[src/rtl/alu_pkg.sv]
// alu_pkg: ALU op codes shared with decode, FSM state encoding and shift-op helper.
package alu_pkg;
    localparam logic [3:0] ALU_ADD  = 4'b0000;
    localparam logic [3:0] ALU_SUB  = 4'b0001;
    localparam logic [3:0] ALU_SLL  = 4'b0010;
    localparam logic [3:0] ALU_SLT  = 4'b0011;
    localparam logic [3:0] ALU_SLTU = 4'b0100;
    localparam logic [3:0] ALU_XOR  = 4'b0101;
    localparam logic [3:0] ALU_SRL  = 4'b0110;
    localparam logic [3:0] ALU_SRA  = 4'b0111;
    localparam logic [3:0] ALU_OR   = 4'b1000;
    localparam logic [3:0] ALU_AND  = 4'b1001;

    localparam logic [1:0] ST_IDLE  = 2'd0;
    localparam logic [1:0] ST_SHIFT = 2'd1;
    localparam logic [1:0] ST_DONE  = 2'd2;

    function automatic logic is_shift(input logic [3:0] op);
        return op == ALU_SLL || op == ALU_SRL || op == ALU_SRA;
    endfunction
endpackage

[src/rtl/alu_barrel_shift.sv]
// alu_barrel_shift: single-cycle SLL/SRL/SRA by shamt; only built with ALU_BARREL_SHIFT_EN.
`ifdef ALU_BARREL_SHIFT_EN
module alu_barrel_shift
    import alu_pkg::*;
#(
    parameter int DATA_W  = 32,
    parameter int SHAMT_W = 5
) (
    input  logic [3:0]         op,
    input  logic [DATA_W-1:0]  a,
    input  logic [SHAMT_W-1:0] shamt,
    output logic [DATA_W-1:0]  y
);
    assign y = op == ALU_SLL ? a << shamt :
               op == ALU_SRA ? DATA_W'($signed(a) >>> shamt) :
                               a >> shamt;
endmodule
`endif

[src/rtl/alu_shift_step.sv]
// alu_shift_step: combinational one-bit shift (SLL/SRL/SRA) of a DATA_W word.
module alu_shift_step
    import alu_pkg::*;
#(
    parameter int DATA_W = 32
) (
    input  logic [3:0]        op,
    input  logic [DATA_W-1:0] a,
    output logic [DATA_W-1:0] y
);
    assign y = op == ALU_SLL ? {a[DATA_W-2:0], 1'b0} :
               op == ALU_SRA ? {a[DATA_W-1], a[DATA_W-1:1]} :
                               {1'b0, a[DATA_W-1:1]};
endmodule

[src/rtl/alu_iter_exec.sv]
// alu_iter_exec: EX-stage ALU with valid/ready on both sides; shifts iterate one bit per cycle
// unless ALU_BARREL_SHIFT_EN selects the single-cycle barrel shifter.
module alu_iter_exec
    import alu_pkg::*;
#(
    parameter int DATA_W  = 32,
    parameter int SHAMT_W = 5
) (
    input  logic              i_clk,
    input  logic              i_rst,
    input  logic [3:0]        i_ALUControlLines,
    input  logic [DATA_W-1:0] i_A,
    input  logic [DATA_W-1:0] i_B,
    input  logic              i_valid,
    output logic              o_ready,
    output logic [DATA_W-1:0] o_result,
    output logic              o_zero,
    output logic              o_illegal,
    output logic              o_valid,
    input  logic              i_ready
);
    logic [1:0]         state;
    logic [3:0]         op;
    logic [SHAMT_W-1:0] shamt;
    logic [DATA_W-1:0]  sh_out;
    logic [DATA_W-1:0]  alu_out;
    logic               lt_s;
    logic               lt_u;
    logic               illegal_op;

    assign op         = i_ALUControlLines;
    assign shamt      = i_B[SHAMT_W-1:0];
    assign lt_s       = $signed(i_A) < $signed(i_B);
    assign lt_u       = i_A < i_B;
    assign illegal_op = op > ALU_AND;

`ifdef ALU_BARREL_SHIFT_EN
    alu_barrel_shift #(.DATA_W(DATA_W), .SHAMT_W(SHAMT_W)) u_shift (
        .op(op), .a(i_A), .shamt(shamt), .y(sh_out)
    );
`else
    logic [DATA_W-1:0]  work;
    logic [DATA_W-1:0]  step;
    logic [SHAMT_W-1:0] cnt;
    logic [3:0]         op_q;
    // A zero-amount shift in IDLE simply passes A through.
    assign sh_out = i_A;
    alu_shift_step #(.DATA_W(DATA_W)) u_shift (.op(op_q), .a(work), .y(step));
`endif

    always_comb
        alu_out = op == ALU_ADD  ? i_A + i_B :
                  op == ALU_SUB  ? i_A - i_B :
                  op == ALU_SLT  ? {{(DATA_W-1){1'b0}}, lt_s} :
                  op == ALU_SLTU ? {{(DATA_W-1){1'b0}}, lt_u} :
                  op == ALU_XOR  ? i_A ^ i_B :
                  op == ALU_OR   ? i_A | i_B :
                  op == ALU_AND  ? i_A & i_B :
                  is_shift(op)   ? sh_out : '0;

    always_ff @(posedge i_clk or posedge i_rst) begin
        if (i_rst) begin
            state     <= ST_IDLE;
            o_result  <= '0;
            o_zero    <= 1'b0;
            o_illegal <= 1'b0;
`ifndef ALU_BARREL_SHIFT_EN
            work      <= '0;
            cnt       <= '0;
            op_q      <= '0;
`endif
        end else begin
            case (state)
                ST_IDLE: if (i_valid) begin
`ifndef ALU_BARREL_SHIFT_EN
                    if (is_shift(op) && shamt != '0) begin
                        state <= ST_SHIFT;
                        work  <= i_A;
                        cnt   <= shamt;
                        op_q  <= op;
                    end else
`endif
                    begin
                        state     <= ST_DONE;
                        o_result  <= alu_out;
                        o_zero    <= alu_out == '0;
                        o_illegal <= illegal_op;
                    end
                end
`ifndef ALU_BARREL_SHIFT_EN
                ST_SHIFT: begin
                    work <= step;
                    cnt  <= cnt - 1'b1;
                    if (cnt == SHAMT_W'(1)) begin
                        state     <= ST_DONE;
                        o_result  <= step;
                        o_zero    <= step == '0;
                        o_illegal <= 1'b0;
                    end
                end
`endif
                ST_DONE: if (i_ready) state <= ST_IDLE;
                default: state <= ST_IDLE;
            endcase
        end
    end

    assign o_ready = state == ST_IDLE;
    assign o_valid = state == ST_DONE;
endmodule

[config.mk]
export PLATFORM = ihp-sg13g2
export DESIGN_NAME = alu_iter_exec
export DESIGN_NICKNAME = d
export VERILOG_FILES = /design/src/rtl/alu_pkg.sv /design/src/rtl/alu_barrel_shift.sv /design/src/rtl/alu_shift_step.sv /design/src/rtl/alu_iter_exec.sv
export SDC_FILE = /design/constraint.sdc
export NUM_CORES = 1
export LEC_CHECK = 0
export ABC_CLOCK_PERIOD_IN_PS = 7900
export BUFFER_PORTS_ARGS = -buffer_cell sg13g2_buf_2
export CAP_MARGIN = 30
export CORE_MARGIN = 24
export CORE_UTILIZATION = 60
export CTS_CLUSTER_DIAMETER = 40
export DETAILED_ROUTE_END_ITERATION = 10
export PLACE_DENSITY = 0.8
export SLEW_MARGIN = 20
export SYNTH_ARGS = -nofsm -noshare
export SYNTH_HDL_FRONTEND = slang
export SYNTH_SLANG_ARGS = --single-unit
[constraint.sdc]
create_clock -name i_clk -period 7.9 [get_ports i_clk]
set_input_delay 1.975 -clock i_clk [delete_from_list [all_inputs] [get_ports i_clk]]
set_output_delay 1.975 -clock i_clk [all_outputs]
set_load 0.05 [all_outputs]
== Yosys cells after proc, flatten, opt, wreduce, memory -nomap -nowiden ==
Index checks and enable logic that the tools add are counted.

* Register bits after elaboration: 77
* Bits of input ports: 72
* Output and inout port bits: 36
* Word-level logic and storage cells: 81

* Add/subtract/negate cells: 3
* $lt $le $gt $ge: 3
* Equal/unequal tests: 19
* Muxes and demuxes: 33
* Bitwise logic cells: 3
* Reduce and logical (&&, ||, !) cells: 13

{| class="wikitable"
|+ Operators with widths
! operator !! count
|-
| two-way mux 32 bit || 15
|-
| one-hot mux 32 bit (2 select lines) || 2
|-
| zero test 32 bit || 2
|-
| less-than comparator 32 bit || 2
|-
| adder 32 bit || 1
|-
| bitwise AND 32 bit || 1
|-
| bitwise OR 32 bit || 1
|-
| subtractor 32 bit || 1
|-
| bitwise XOR 32 bit || 1
|-
| == test 4 x 3 -> 1 bit, second input constant || 5
|-
| == test 4 x 2 -> 1 bit, second input constant || 3
|-
| two-way mux 5 bit || 2
|-
| one-hot mux 5 bit (2 select lines) || 1
|-
| AND reduction 3 bit || 3
|-
| == test 4 bit, second input constant || 2
|-
| two-way mux 2 bit || 4
|-
| two-way mux 1 bit || 6
|-
| inequality test 2 bit, second input constant || 3
|-
| one-hot mux 2 bit (3 select lines) || 1
|-
| == test 5 x 1 -> 1 bit, second input constant || 1
|-
| nonzero test 5 bit || 1
|-
| subtractor 5 x 1 -> 5 bit, second input constant || 1
|-
| == test 4 x 1 -> 1 bit, second input constant || 1
|-
| > comparator 4 bit, second input constant || 1
|-
| 10 further kinds || 13
|}

== Longest topological paths before layout ==
Gate-level depths: netlist of run 1.

* Word-level depth: 15
* Depth in mapped cells: 20
* Mapped depth without buffers: 14

== Hierarchy ==
Synthesis of run 1 repeated with hierarchy kept, for this count alone.

* Cells, all modules: 1572
* Area total of the unflattened synthesis: 18195.0 µm²

{| class="wikitable"
|+ Modules (own cells, without submodules)
! module !! instances !! cells an instance !! area each (µm²) !! seq. area each (µm²)
|-
| alu_iter_exec || 1 || 1532 || 17509.2 || 3772.1
|-
| alu_shift_step || 1 || 40 || 685.8 || 0.0
|}

== Worst setup path before layout of run 1 ==
OpenSTA, ideal clock, no wires.

* Path type: input-to-reg
* From: input i_B[3]
* To: register o_zero
* Setup time: 129 ps
* Data arrival time: 4022 ps
* Data required time: 7771 ps
* Path slack: 3749 ps
* Cell stages on the path: 18
* Buffers on the path: 4
* Path through: buf_8 > xnor2_1 > and3_1 > buf_4 > a22oi_1 > o21ai_1 > buf_4 > a221oi_1 > buf_4 > or4_1 > nand4_1 > nor4_1 > nand4_1 > nor4_1 > nand4_1 > nor4_2 > nand4_1 > o21ai_1

* Cells in the longest elaborated chain, start to end: 12
* Elaborated cells between the ends (all ways): 22
* Classes of those cells: 2 x add/sub; 2 x order compare; 1 x eq/ne; 10 x mux; 3 x bitwise; 4 x reduce/logical

{| class="wikitable"
|+ Ends and longest elaborated chain
! element !! RTL line !! RTL
|-
| start, declared || alu_iter_exec.sv:13 || <nowiki>input logic [DATA_W-1:0] i_B,</nowiki>
|-
| branches (longest 12 deep; another with less-than comparator 32 bit) || -- ||
|-
| end signal, assigned || alu_iter_exec.sv:65 || <nowiki>o_zero <= 1'b0;</nowiki>
|-
| end signal, assigned || alu_iter_exec.sv:86 || <nowiki>o_zero <= alu_out == '0;</nowiki>
|-
| end signal, assigned || alu_iter_exec.sv:97 || <nowiki>o_zero <= step == '0;</nowiki>
|-
| end, declared || alu_iter_exec.sv:17 || <nowiki>output logic o_zero,</nowiki>
|}

Parallel ways; which one is timed is not known. The select of a mux whose other input is x is not followed.
A chain may end at the register's enable or synchronous reset.

== Final worst setup path of run 1 ==
Ends and elaborated chain as after synthesis.

==> key figures, run 1 <==
Global route
  – Total Routing Usage GR: roughly an eighth
  – First-pass GRT wire length: 78940 microns
  – Vias in the first global route: 11803
  – Metal4 Usage GRT: 0.5195%
  – Layer with the highest usage: Metal2
  – Largest net degree at the start of global routing: 17
  – Metal3 Use GR: 20.47%
  – Global route overflow: 0
  – Antenna violations before repair: 0
  – Metal2 Usage GRT: 32.08%

Drt
  – Metal4 routed WL: 4791 microns
  – Total wire length: 51680 microns
  – Routed via count: 12958
  – Routed length per instance: 29.05 microns
  – WL Metal2: 23490 microns
  – DRC: 0
  – Iteration-0 DRC Markers: 1094
  – Vias/cell: 7.284
  – Final ANT Viol Nets: 0
  – Metal3 WL post-DR: 23200 microns
  – DR pass1 iterations: 8

Clock tree
  – H-tree Lvls: 4
  – Inserted Clock Buffers: 17
  – Worst skew pair latency: 0.29 ns
  – TritonCTS clock tree: built
  – Setup Fix Bufs, Post-CTS: 0
  – # hold bufs at CTS: 0
  – CTS-repair resized insts: 0
  – CTS Root Cell: buf_8
  – Max Buffers Root-to-Sink: 2
  – # clock sinks: 77
  – Reg clk slew, reported paths: 0.03 ns

Run status
  – Violated checks: fanout limit
  – Status: complete, but fails checks

STA
  – RSZ-0062 raised after global routing: no
  – Fin crit period: 4.932 ns
  – Worst Max-Slew Pin Slew: approximately 0.67 ns
  – Max Transition Viols Final: 0
  – Tcrit/Tclk final: between 60% and 70%
  – Setup TNS Final: 0 ns
  – Final Hold Fails: 0
  – Max Fclk: 202.8 MHz
  – Pins over their fanout limit: 1
  – Finish-stage setup viols: 0
  – Slew HR: roughly three quarters
  – Worst Skew: 0.003335 ns

Floorplan
  – Starting Density: 61.69%
  – # rows: 46
  – Die Wd: 226.7 microns
  – Die area: 51380 sq um
  – Num tapcells: 0
  – Die height: 226.7 microns
  – Core area: around 31000 sq um
  – Top Ports: ~110

Critical path
  – CP Capture Type: flip-flop
  – Register-to-Register Path Depth: 10
  – Worst setup path startpoint: i_B[3]
  – Worst Setup Path Type: in -> reg
  – WP data arrival: 5.09 ns
  – R2R setup slack: just under 6 ns
  – Reg2reg start: state[1]$_DFFE_PP0P_
  – Worst path required time: 8.06 ns
  – Crit path max fanout: 7
  – CP startpoint kind: input port

Logic synthesis
  – Sequential share of the synthesized area: 19.69%
  – Yosys warning total: 1
  – Number of synthesized register bits: 77
  – Net Count, Synth: 1778
  – Gate Count Post-Synth: 1706
  – Post-synth cell types: 34
  – Syn avg cell area: 11.23 sq um
  – Mapped cell area: 19150 sq um

Finish
  – Synth-to-layout area growth: 3.817%
  – Leading cell types in the layout, fill and taps excluded: 312 x o21ai_1, 230 x nand2_1, 163 x buf_1, 132 x a21oi_1, 114 x nor2_1
  – Most common cell after layout, fill and taps aside: o21ai_1
  – Nets: about 1900
  – Share of layout cells above drive strength 1: 7.757%
  – Diodes inserted: 0
  – Finished Layout Cells: 1779
  – Layout fillers: 1785

Pwr
  – Switch Pwr: 0.8089 mW
  – Reg power frac: about 40%
  – PwrDens: 109.1 nW/um^2
  – Leakage: 781.1 nW
  – Internal: 1.360 mW
  – Comb pwr share: 40.8%
  – Peak VDD IR: roughly 1.8 mV
  – Sw Ratio: 37.28%
  – Clock group share of total power: ~20%

Placed design
  – Gpl congestion: 0.5562
  – Cells after DPL: 1759
  – DP HPWL: 42200 microns
  – Port Buffer Count: 107

Hold path
  – Worst hold stages: 1
  – Worst Hold Launch: op_q[3]$_DFFE_PP0P_
  – Hold Path Class: reg -> reg

Flow run
  – Max_cap viols: 0
[kinds of logic after synthesis]
kind of cell,Yosys count,share of synthesized area (%)
flops,77,19.69
buf+inv,291,13.53
compound gates,566,29.44
mux,19,1.800
simple gates,698,31.37
xor+xnor,55,4.168
[worst paths after layout]
check	to
max in group asynchronous	o_result[12]$_DFFE_PP0P_
hold / removal	op_q[3]$_DFFE_PP0P_
hold reg to reg	op_q[3]$_DFFE_PP0P_
setup reg to reg	o_zero$_DFFE_PP0P_
min in group asynchronous	o_result[28]$_DFFE_PP0P_
setup / recovery	o_zero$_DFFE_PP0P_
[metrics by stage]
step                      setup WS, ns  util, %  area (sq um)  hold WS, ns  power (mW)
after global placement           2.920    61.58         19120       0.2638       1.696
final                            2.968    64.05         19890       0.2729       2.170
after detailed placement         2.781    61.58         19120       0.2678       1.718
after floorplan                  3.749        -         19150       0.2545       1.486
after CTS                        3.080    64.05         19890       0.2758       2.156
after global routing             2.711    64.05         19890       0.2953       2.275
[critical path, cell delays in order]
cell and delay, ns:
buf_2 0.08, buf_1 0.12, xnor2_1 0.14, and3_1 0.16
a22oi_1 0.22, o21ai_1 0.27, a221oi_1 0.42, or4_1 0.21
nand4_1 0.23, nor4_1 0.21, nand4_1 0.14, nor4_1 0.18
nand4_1 0.29, nor4_2 0.17, nand4_1 0.16, o21ai_1 0.10
[sequential cells by signal, summed over array words and instances, names as in the netlist]
register / flops
work: 32
op_q: 4
o_result: 32
o_illegal: 1
state: 2
o_zero: 1
cnt: 5
[layout make-up]
| type | count | area, sq um | area share, % |
|---|---|---|---|
| clock buffers | 17 | 749.3 | 3.768 |
| clock inverters | 3 | 16.33 | 0.08212 |
| inverters | 74 | 402.8 | 2.026 |
| multi-input cells | 1338 | 12790 | 64.32 |
| flip-flops and latches | 77 | 3772 | 18.97 |
| repair buffers | 270 | 2154 | 10.83 |
[power by group through the flow]
stage	Clock [mW]	Sequential (mW)	Combinational, mW
3_5_place_dp	0	0.854	0.864
4_1_cts	0.435	0.851	0.869
6_report	0.433	0.852	0.884
3_3_place_gp	0	0.850	0.846
2_1_floorplan	0	0.938	0.548
5_1_grt	0.451	0.867	0.957
[layer usage]
| metal | up-vias | part of all wire [%] |
|---|---|---|
| Metal1 | 6070 | - |
| Metal2 | 5983 | 45 |
| Metal3 | 867 | 45 |
| Metal4 | 38 | 9.3 |
| Metal5 | - | 0.38 |
[synth_stat cells]
master    count  area share, %
nand2_1     230            8.7
nor3_2        2           0.17
and2_1       33            1.6
a21o_1       30            2.0
nor4_1       24            1.4
or3_1         5           0.33
nand3_1      74            3.5
buf_1       124            4.7
a221oi_1     58            4.4
buf_4        23            1.7
mux2_1       19            1.8
nor2_1      114            4.3
and3_1       10           0.66
buf_2        54            2.6
a21oi_2       5           0.38
nor4_2        5           0.57
or4_1         6           0.45
nor2b_1      41            1.9
buf_8        12            1.5
a22oi_1      29            1.6
buf_16        4           0.95
nand2_2       2           0.11
a21oi_1     132            6.3
or2_1        32            1.5
xnor2_1      41            3.1
xor2_1       14            1.1
nand2b_1     49            2.3
dfrbpq_1     77             20
inv_1        74            2.1
and4_1        6           0.45
nand4_1      21            1.2
nor3_1       39            1.8
o21ai_1     312             15
nand3b_1      5           0.33
Power figures use the tool's default switching activity.
==> run 2: changes to the inputs <==
--- a/config.mk
+++ b/config.mk
@@ -5,11 +5,11 @@
 export SDC_FILE = /design/constraint.sdc
 export NUM_CORES = 1
 export LEC_CHECK = 0
-export ABC_CLOCK_PERIOD_IN_PS = 7900
+export ABC_CLOCK_PERIOD_IN_PS = 4160
 export BUFFER_PORTS_ARGS = -buffer_cell sg13g2_buf_2
 export CAP_MARGIN = 30
 export CORE_MARGIN = 24
-export CORE_UTILIZATION = 60
+export CORE_UTILIZATION = 57
 export CTS_CLUSTER_DIAMETER = 40
 export DETAILED_ROUTE_END_ITERATION = 10
 export PLACE_DENSITY = 0.8
==> constraint.sdc (replaced) <==
create_clock -name i_clk -period 4.16 [get_ports i_clk]
set_input_delay 1.04 -clock i_clk [delete_from_list [all_inputs] [get_ports i_clk]]
set_output_delay 1.04 -clock i_clk [all_outputs]
set_load 0.05 [all_outputs]
==> run 2 against run 1 <==
  * The run still ends with fanout limit unresolved
  * Wire length up 1.6%
  * Worst hold slack better by 0.0012 ns
  * Clock-buffer cell count unchanged
  * Register-to-register slack worse by 3.7 ns
  * Largest cell class unchanged
  * Global-route usage down 0.47 points
  * Critical path type unchanged
  * Sequential share of layout area down 0.12 points
  * Cell area up 0.66%
  * Clock power up 89%
  * Cell count up 0.96%
==> key figures, run 2 (same netlist as run 1, synthesis figures left out) <==
Run status
  – Status: complete, but fails checks
  – Violated checks: fanout limit

Pwr
  – Sw Ratio: between 30% and 40%
  – Leakage: 865.1 nW
  – Switch Pwr: 1.543 mW
  – Internal: 2.591 mW
  – Reg power frac: ~39%
  – PwrDens: 206.6 nW/um^2
  – Clock group share of total power: 19.8%
  – Comb pwr share: 41.0%
  – Peak VDD IR: 5.168 mV

Clock tree
  – Worst skew pair latency: 0.29 ns
  – Inserted Clock Buffers: 17
  – H-tree Lvls: 4
  – # clock sinks: 77
  – TritonCTS clock tree: built
  – # hold bufs at CTS: 0
  – Max Buffers Root-to-Sink: 2
  – Setup Fix Bufs, Post-CTS: 0
  – CTS-repair resized insts: 0
  – Reg clk slew, reported paths: 0.03 ns
  – CTS Root Cell: buf_8

STA
  – Tcrit/Tclk final: 92.68%
  – Setup ws final: ~0.30 ns
  – Final Hold Fails: 0
  – Finish-stage setup viols: 0
  – Pins over their fanout limit: 1
  – Fin crit period: 3.855 ns
  – Slew HR: between 70 and 80%
  – Setup TNS Final: 0 ns
  – Max Fclk: about 260 MHz
  – RSZ-0062 raised after global routing: no
  – Max Transition Viols Final: 0
  – Worst Max-Slew Pin Slew: between 0.5 and 0.6 ns
  – Worst Skew: 0.005162 ns
  – Worst hold slack: about 0.27 ns

Critical path
  – Crit path cell chain: buf_2, buf_1, buf_1, xor2_1, nor4_1, nand4_1, nor3_1, nor3_2, o21ai_1, a22oi_1, a221oi_1, nand4_1, nor4_1, nand4_1, nor4_2, nand4_1, o21ai_1
  – Slowest cell on crit path: a221oi_1
  – Worst Setup Path Type: in -> reg
  – R2R setup slack: 2.06 ns
  – WP data arrival: 4.02 ns
  – Crit path max fanout: 8
  – Worst path required time: 4.32 ns
  – Slowest Stage Delay on Critical Path: 0.33 ns
  – Crit path top cell by count: nand4_1
  – CP startpoint kind: input port
  – CP Capture Type: flip-flop

Finish
  – Final Core Density: 61.61%
  – Leading cell types in the layout, fill and taps excluded: 312 x o21ai_1, 230 x nand2_1, 176 x buf_1, 132 x a21oi_1, 114 x nor2_1
  – Layout fillers: 1889
  – Largest registers: o_result x32, work x32, cnt x5
  – Most common cell after layout, fill and taps aside: o21ai_1
  – Area of the multi-input gates: roughly 13000 sq um
  – Nets: 1867
  – Diodes inserted: 0
  – Reg area: 3772 sq um
  – Synth-to-layout area growth: 4.500%
  – Finished Layout Cells: 1796
  – Share of layout cells above drive strength 1: 7.906%

Drt
  – WL Metal2: 23100 microns
  – Metal4 routed WL: 5545 microns
  – Routed via count: roughly 13000
  – Final ANT Viol Nets: 0
  – Metal3 WL post-DR: between 20000 and 25000 microns
  – DRC: 0
  – DR pass1 iterations: 5
  – Total wire length: approximately 52000 microns
  – Routed length per instance: 29.23 microns
  – Iteration-0 DRC Markers: 1230
  – Vias/cell: approximately 7.3

Placed design
  – DP HPWL: ~43000 microns
  – Gpl congestion: 0.5640
  – Port Buffer Count: 107
  – Cells after DPL: about 1800
  – Pre-CTS setup slack: ~0.17 ns

Floorplan
  – Core area: ~32000 sq um
  – Die Wd: around 230 microns
  – Num tapcells: 0
  – Die height: 231.3 microns
  – Top Ports: 108
  – Starting Density: between 50% and 60%
  – Die area: approximately 54000 sq um
  – # rows: 47

Global route
  – Antenna violations before repair: 0
  – Largest net degree at the start of global routing: 17
  – Global route overflow: 0
  – Vias in the first global route: 11849
  – Total Routing Usage GR: roughly 12%
  – First-pass GRT wire length: 80150 microns

Flow run
  – Max_cap viols: 0

Hold path
  – Hold Path Class: reg -> reg
run 2: cell type report:
class	instances	share of cell area [%]
inverter	74	2.012
timing repair buffer	287	11.41
sequential	77	18.85
clock buffer	17	3.744
multi-input combinational	1338	63.90
clock inverter	3	0.08158
run 2: metrics by stage:
step / power (mW) / area (sq um)
after floorplan: 2.822 / 19150
after global placement: 3.239 / 19250
after detailed placement: 3.281 / 19250
after CTS: 4.114 / 20020
after global routing: 4.335 / 20020
final: 4.135 / 20020
run 2: routing by layer:
metal   vias to the layer above  share of wire [%]  track usage [%]
Metal1                     6121                  -                -
Metal4                       46                 11           0.7738
Metal3                      953                 45            19.80
Metal5                        -               0.53                0
Metal2                     5990                 44            30.56
run 2: power by group through the flow:
stage / combinational [mW] / clock (mW) / sequential, mW
2_1_floorplan: 1.04 / 0 / 1.78
3_3_place_gp: 1.62 / 0 / 1.62
3_5_place_dp: 1.66 / 0 / 1.62
4_1_cts: 1.67 / 0.826 / 1.62
5_1_grt: 1.84 / 0.853 / 1.65
6_report: 1.70 / 0.820 / 1.62
run 2: path summary, 6_finish.rpt:
| kind | startpoint | cells past startpoint | end |
|---|---|---|---|
| max reg2reg | state[1]$_DFFE_PP0P_ | 10 | o_zero$_DFFE_PP0P_ |
| min reg2reg | op_q[3]$_DFFE_PP0P_ | 1 | op_q[3]$_DFFE_PP0P_ |
| min | op_q[3]$_DFFE_PP0P_ | 1 | op_q[3]$_DFFE_PP0P_ |
| max | i_B[7] | 17 | o_zero$_DFFE_PP0P_ |
| max in group asynchronous | i_rst | 6 | o_result[12]$_DFFE_PP0P_ |
| min in group asynchronous | i_rst | 2 | o_result[22]$_DFFE_PP0P_ |
run 2: worst max-delay path, delay by kind of cell:
kind                   cells  cell delay (ns)
AND/OR/NAND/NOR            9             1.71
XOR/XNOR                   1             0.16
AO/OA/AOI/OAI              4             0.69
buffers and inverters      3             0.40
==> run 3: changes to the inputs <==
--- a/config.mk
+++ b/config.mk
@@ -16,4 +16,5 @@
 export SLEW_MARGIN = 20
 export SYNTH_ARGS = -nofsm -noshare
 export SYNTH_HDL_FRONTEND = slang
+export SYNTH_HIERARCHICAL = 1
 export SYNTH_SLANG_ARGS = --single-unit
==> run 3 against run 2 <==
  * The run still ends with fanout limit unresolved
  * First-iteration DRC count decreased by 15%
  * Utilization increased by 1.7 points
  * Worst hold slack improved by 0.0063 ns
  * Non-clock buffer count decreased by 16
  * Global-route usage increased by 0.15 points
  * Critical path type unchanged
  * Largest cell class unchanged
  * Cell area down 1.9%
  * Cell count decreased by 4.6%
==> key figures, run 3 <==
Floorplan
  – Top Ports: 108
  – Die height: ~230 microns
  – Die Wd: ~230 microns
  – # rows: 46
  – Num tapcells: 0
  – Starting Density: 58.61%
  – Core area: 31050 sq um
  – Die area: between 50000 and 60000 sq um

Clock tree
  – H-tree Lvls: 4
  – # clock sinks: 77
  – Max Buffers Root-to-Sink: 2
  – Inserted Clock Buffers: 17
  – Worst skew pair latency: 0.29 ns
  – # hold bufs at CTS: 0
  – CTS-repair resized insts: 0
  – Setup Fix Bufs, Post-CTS: 0
  – TritonCTS clock tree: built
  – Reg clk slew, reported paths: ~0.030 ns
  – CTS Root Cell: buf_8

Placed design
  – DP HPWL: 40680 microns
  – Pre-CTS setup slack: 0.2483 ns
  – Cells after DPL: 1693
  – Port Buffer Count: between 100 and 150
  – Gpl congestion: 0.5382

Global route
  – Vias in the first global route: around 12000
  – Antenna violations before repair: 0
  – Largest net degree at the start of global routing: 17
  – Global route overflow: 0
  – First-pass GRT wire length: about 77000 microns
  – Total Routing Usage GR: 12.64%

STA
  – Setup TNS Final: 0 ns
  – Fin crit period: 3.743 ns
  – Tcrit/Tclk final: around nine tenths
  – Slew HR: between 80% and 90%
  – Worst Max-Slew Pin Slew: 0.4658 ns
  – Max Fclk: roughly 270 MHz
  – Pins over their fanout limit: 1
  – Final Hold Fails: 0
  – Setup ws final: 0.4168 ns
  – Worst Skew: 0.005631 ns
  – Finish-stage setup viols: 0
  – RSZ-0062 raised after global routing: no
  – Max Transition Viols Final: 0

Logic synthesis
  – Post-synth cell types: 41
  – Net Count, Synth: between 1500 and 2000
  – Mapped cell area: 18200 sq um
  – Area share of the largest cell type after synthesis: 20.73%
  – Top-count cell post-synth: o21ai_1
  – Yosys warning total: 4
  – Syn avg cell area: between 10 and 15 sq um
  – Dominant cell type by area after synthesis: dfrbpq_1
  – Commonest cells post-synth: 212 x o21ai_1, 187 x a21oi_1, 173 x nor2_1
  – Ranking of synthesized cells by area: dfrbpq_1 21%, o21ai_1 11%, a21oi_1 9.3%, nor2_1 6.9%, nand2_1 5.3%
  – Gate Count Post-Synth: 1572
  – Most common flop cell mapped by yosys: dfrbpq_1
  – Number of synthesized register bits: 77
  – Sequential share of the synthesized area: 20.73%

Finish
  – Finished Layout Cells: 1713
  – Largest registers: o_result x32, work x32, cnt x5
  – Leading cell types in the layout, fill and taps excluded: 212 x o21ai_1, 187 x a21oi_1, 173 x nor2_1, 157 x buf_1, 132 x nand2_1
  – Most common cell after layout, fill and taps aside: o21ai_1
  – Share of layout cells above drive strength 1: under 10%
  – Diodes inserted: 0
  – Synth-to-layout area growth: 7.947%
  – Nets: 1784

Hold path
  – Hold Path Class: reg -> reg

Drt
  – Iteration-0 DRC Markers: ~1000
  – Final ANT Viol Nets: 0
  – Routed length per instance: 29.02 microns
  – DRC: 0
  – Routed via count: 12288
  – Metal4 routed WL: 5518 microns
  – Total wire length: 49720 microns
  – Vias/cell: 7.173
  – WL Metal2: 22620 microns
  – DR pass1 iterations: 5
  – Metal3 WL post-DR: approximately 22000 microns

Flow run
  – Max_cap viols: 0

Critical path
  – CP startpoint kind: input port
  – CP Capture Type: flip-flop
  – Worst path required time: 4.33 ns
  – Worst Setup Path Type: in -> reg
  – WP data arrival: between 3 and 4 ns
  – Crit path max fanout: 7

Pwr
  – Total power after layout: around 4.3 mW
  – Peak VDD IR: 3.629 mV
  – Leakage: 808.4 nW
  – PwrDens: approximately 220 nW/um^2

Run status
  – Violated checks: fanout limit
  – Status: complete, but fails checks
## run 3: changes by cell type after synthesis, sizes merged, moves of 10 or more
| cell | change |
|---|---|
| a21oi | +56 |
| a221oi | -17 |
| a22oi | +13 |
| and2 | +13 |
| buf | -67 |
| inv | -14 |
| mux2 | +26 |
| nand2 | -99 |
| nand2b | +10 |
| nor2 | +60 |
| o21ai | -100 |
| or2 | -17 |
## run 3: worst max-delay path, stage by stage
cell      delay, ns
buf_2          0.07
buf_1          0.16
xor2_1         0.27
nand4_1        0.18
or4_1          0.22
a221oi_1       0.23
or3_1          0.19
a21o_1         0.11
nand4_1        0.24
nor4_1         0.25
nand4_1        0.21
nor3_2         0.14
nand4_1        0.14
or4_1          0.24
nor4_2         0.14
nand2b_1       0.09
## run 3: final timing paths
check / start / to / slack [ns] / cells after the start
worst min-delay path: o_result[2]$_DFFE_PP0P_ / o_result[2]$_DFFE_PP0P_ / 0.28 / 2
worst max-delay path: i_B[8] / o_zero$_DFFE_PP0P_ / 0.42 / 16
max in group asynchronous: i_rst / o_result[4]$_DFFE_PP0P_ / 2.25 / 5
worst max register to register: op_q[3]$_DFFE_PP0P_ / o_zero$_DFFE_PP0P_ / 1.99 / 10
worst min register to register: o_result[2]$_DFFE_PP0P_ / o_result[2]$_DFFE_PP0P_ / 0.28 / 2
min in group asynchronous: i_rst / op_q[1]$_DFFE_PP0P_ / 1.10 / 2
## run 3: report_power, final
group	switching (mW)	internal, mW	total [mW]
clock	0.239	0.576	0.816
sequential	0.147	1.46	1.61
combinational	1.17	0.670	1.84
total	1.56	2.71	4.27
## run 3: kinds of logic (layout without fill, tap and decap cells)
kind of cell / Yosys count / in the layout / share of synthesized area [%]
DFF: 77 / 77 / 20.73
and+or+nand+nor: 673 / 673 / 32.55
buffers and inverters: 210 / 351 / 10.02
AOI/OAI and AO/OA: 515 / 515 / 28.05
muxes: 45 / 45 / 4.497
xor gates and xnor gates: 52 / 52 / 4.148
## run 3: through the flow
stage                     utilization, %  instance area, sq um  hold WS, ns
after global routing               63.27                 19640       0.2989
after CTS                          63.27                 19640       0.2836
after global placement             60.80                 18880       0.2626
after floorplan                        -                 18200       0.2522
after detailed placement           60.80                 18880       0.2754
final                              63.27                 19640       0.2804
## run 3: routing by layer
metal | global-route usage [%] | vias up | part of all wire, %
Metal1 | - | 5857 | -
Metal2 | 31.17 | 5649 | 46
Metal3 | 19.45 | 769 | 43
Metal4 | 1.312 | 13 | 11
Metal5 | 0 | - | 0.15
## run 3: layout make-up
| class | instances | area (sq um) |
|---|---|---|
| Multi-Input combinational cell | 1285 | 12600 |
| Fill cell | 1737 | 11410 |
| Sequential cell | 77 | 3772 |
| Timing Repair Buffer | 271 | 2174 |
| Clock buffer | 17 | 749.3 |
| Inverter | 60 | 330.2 |
| Clock inverter | 3 | 16.33 |
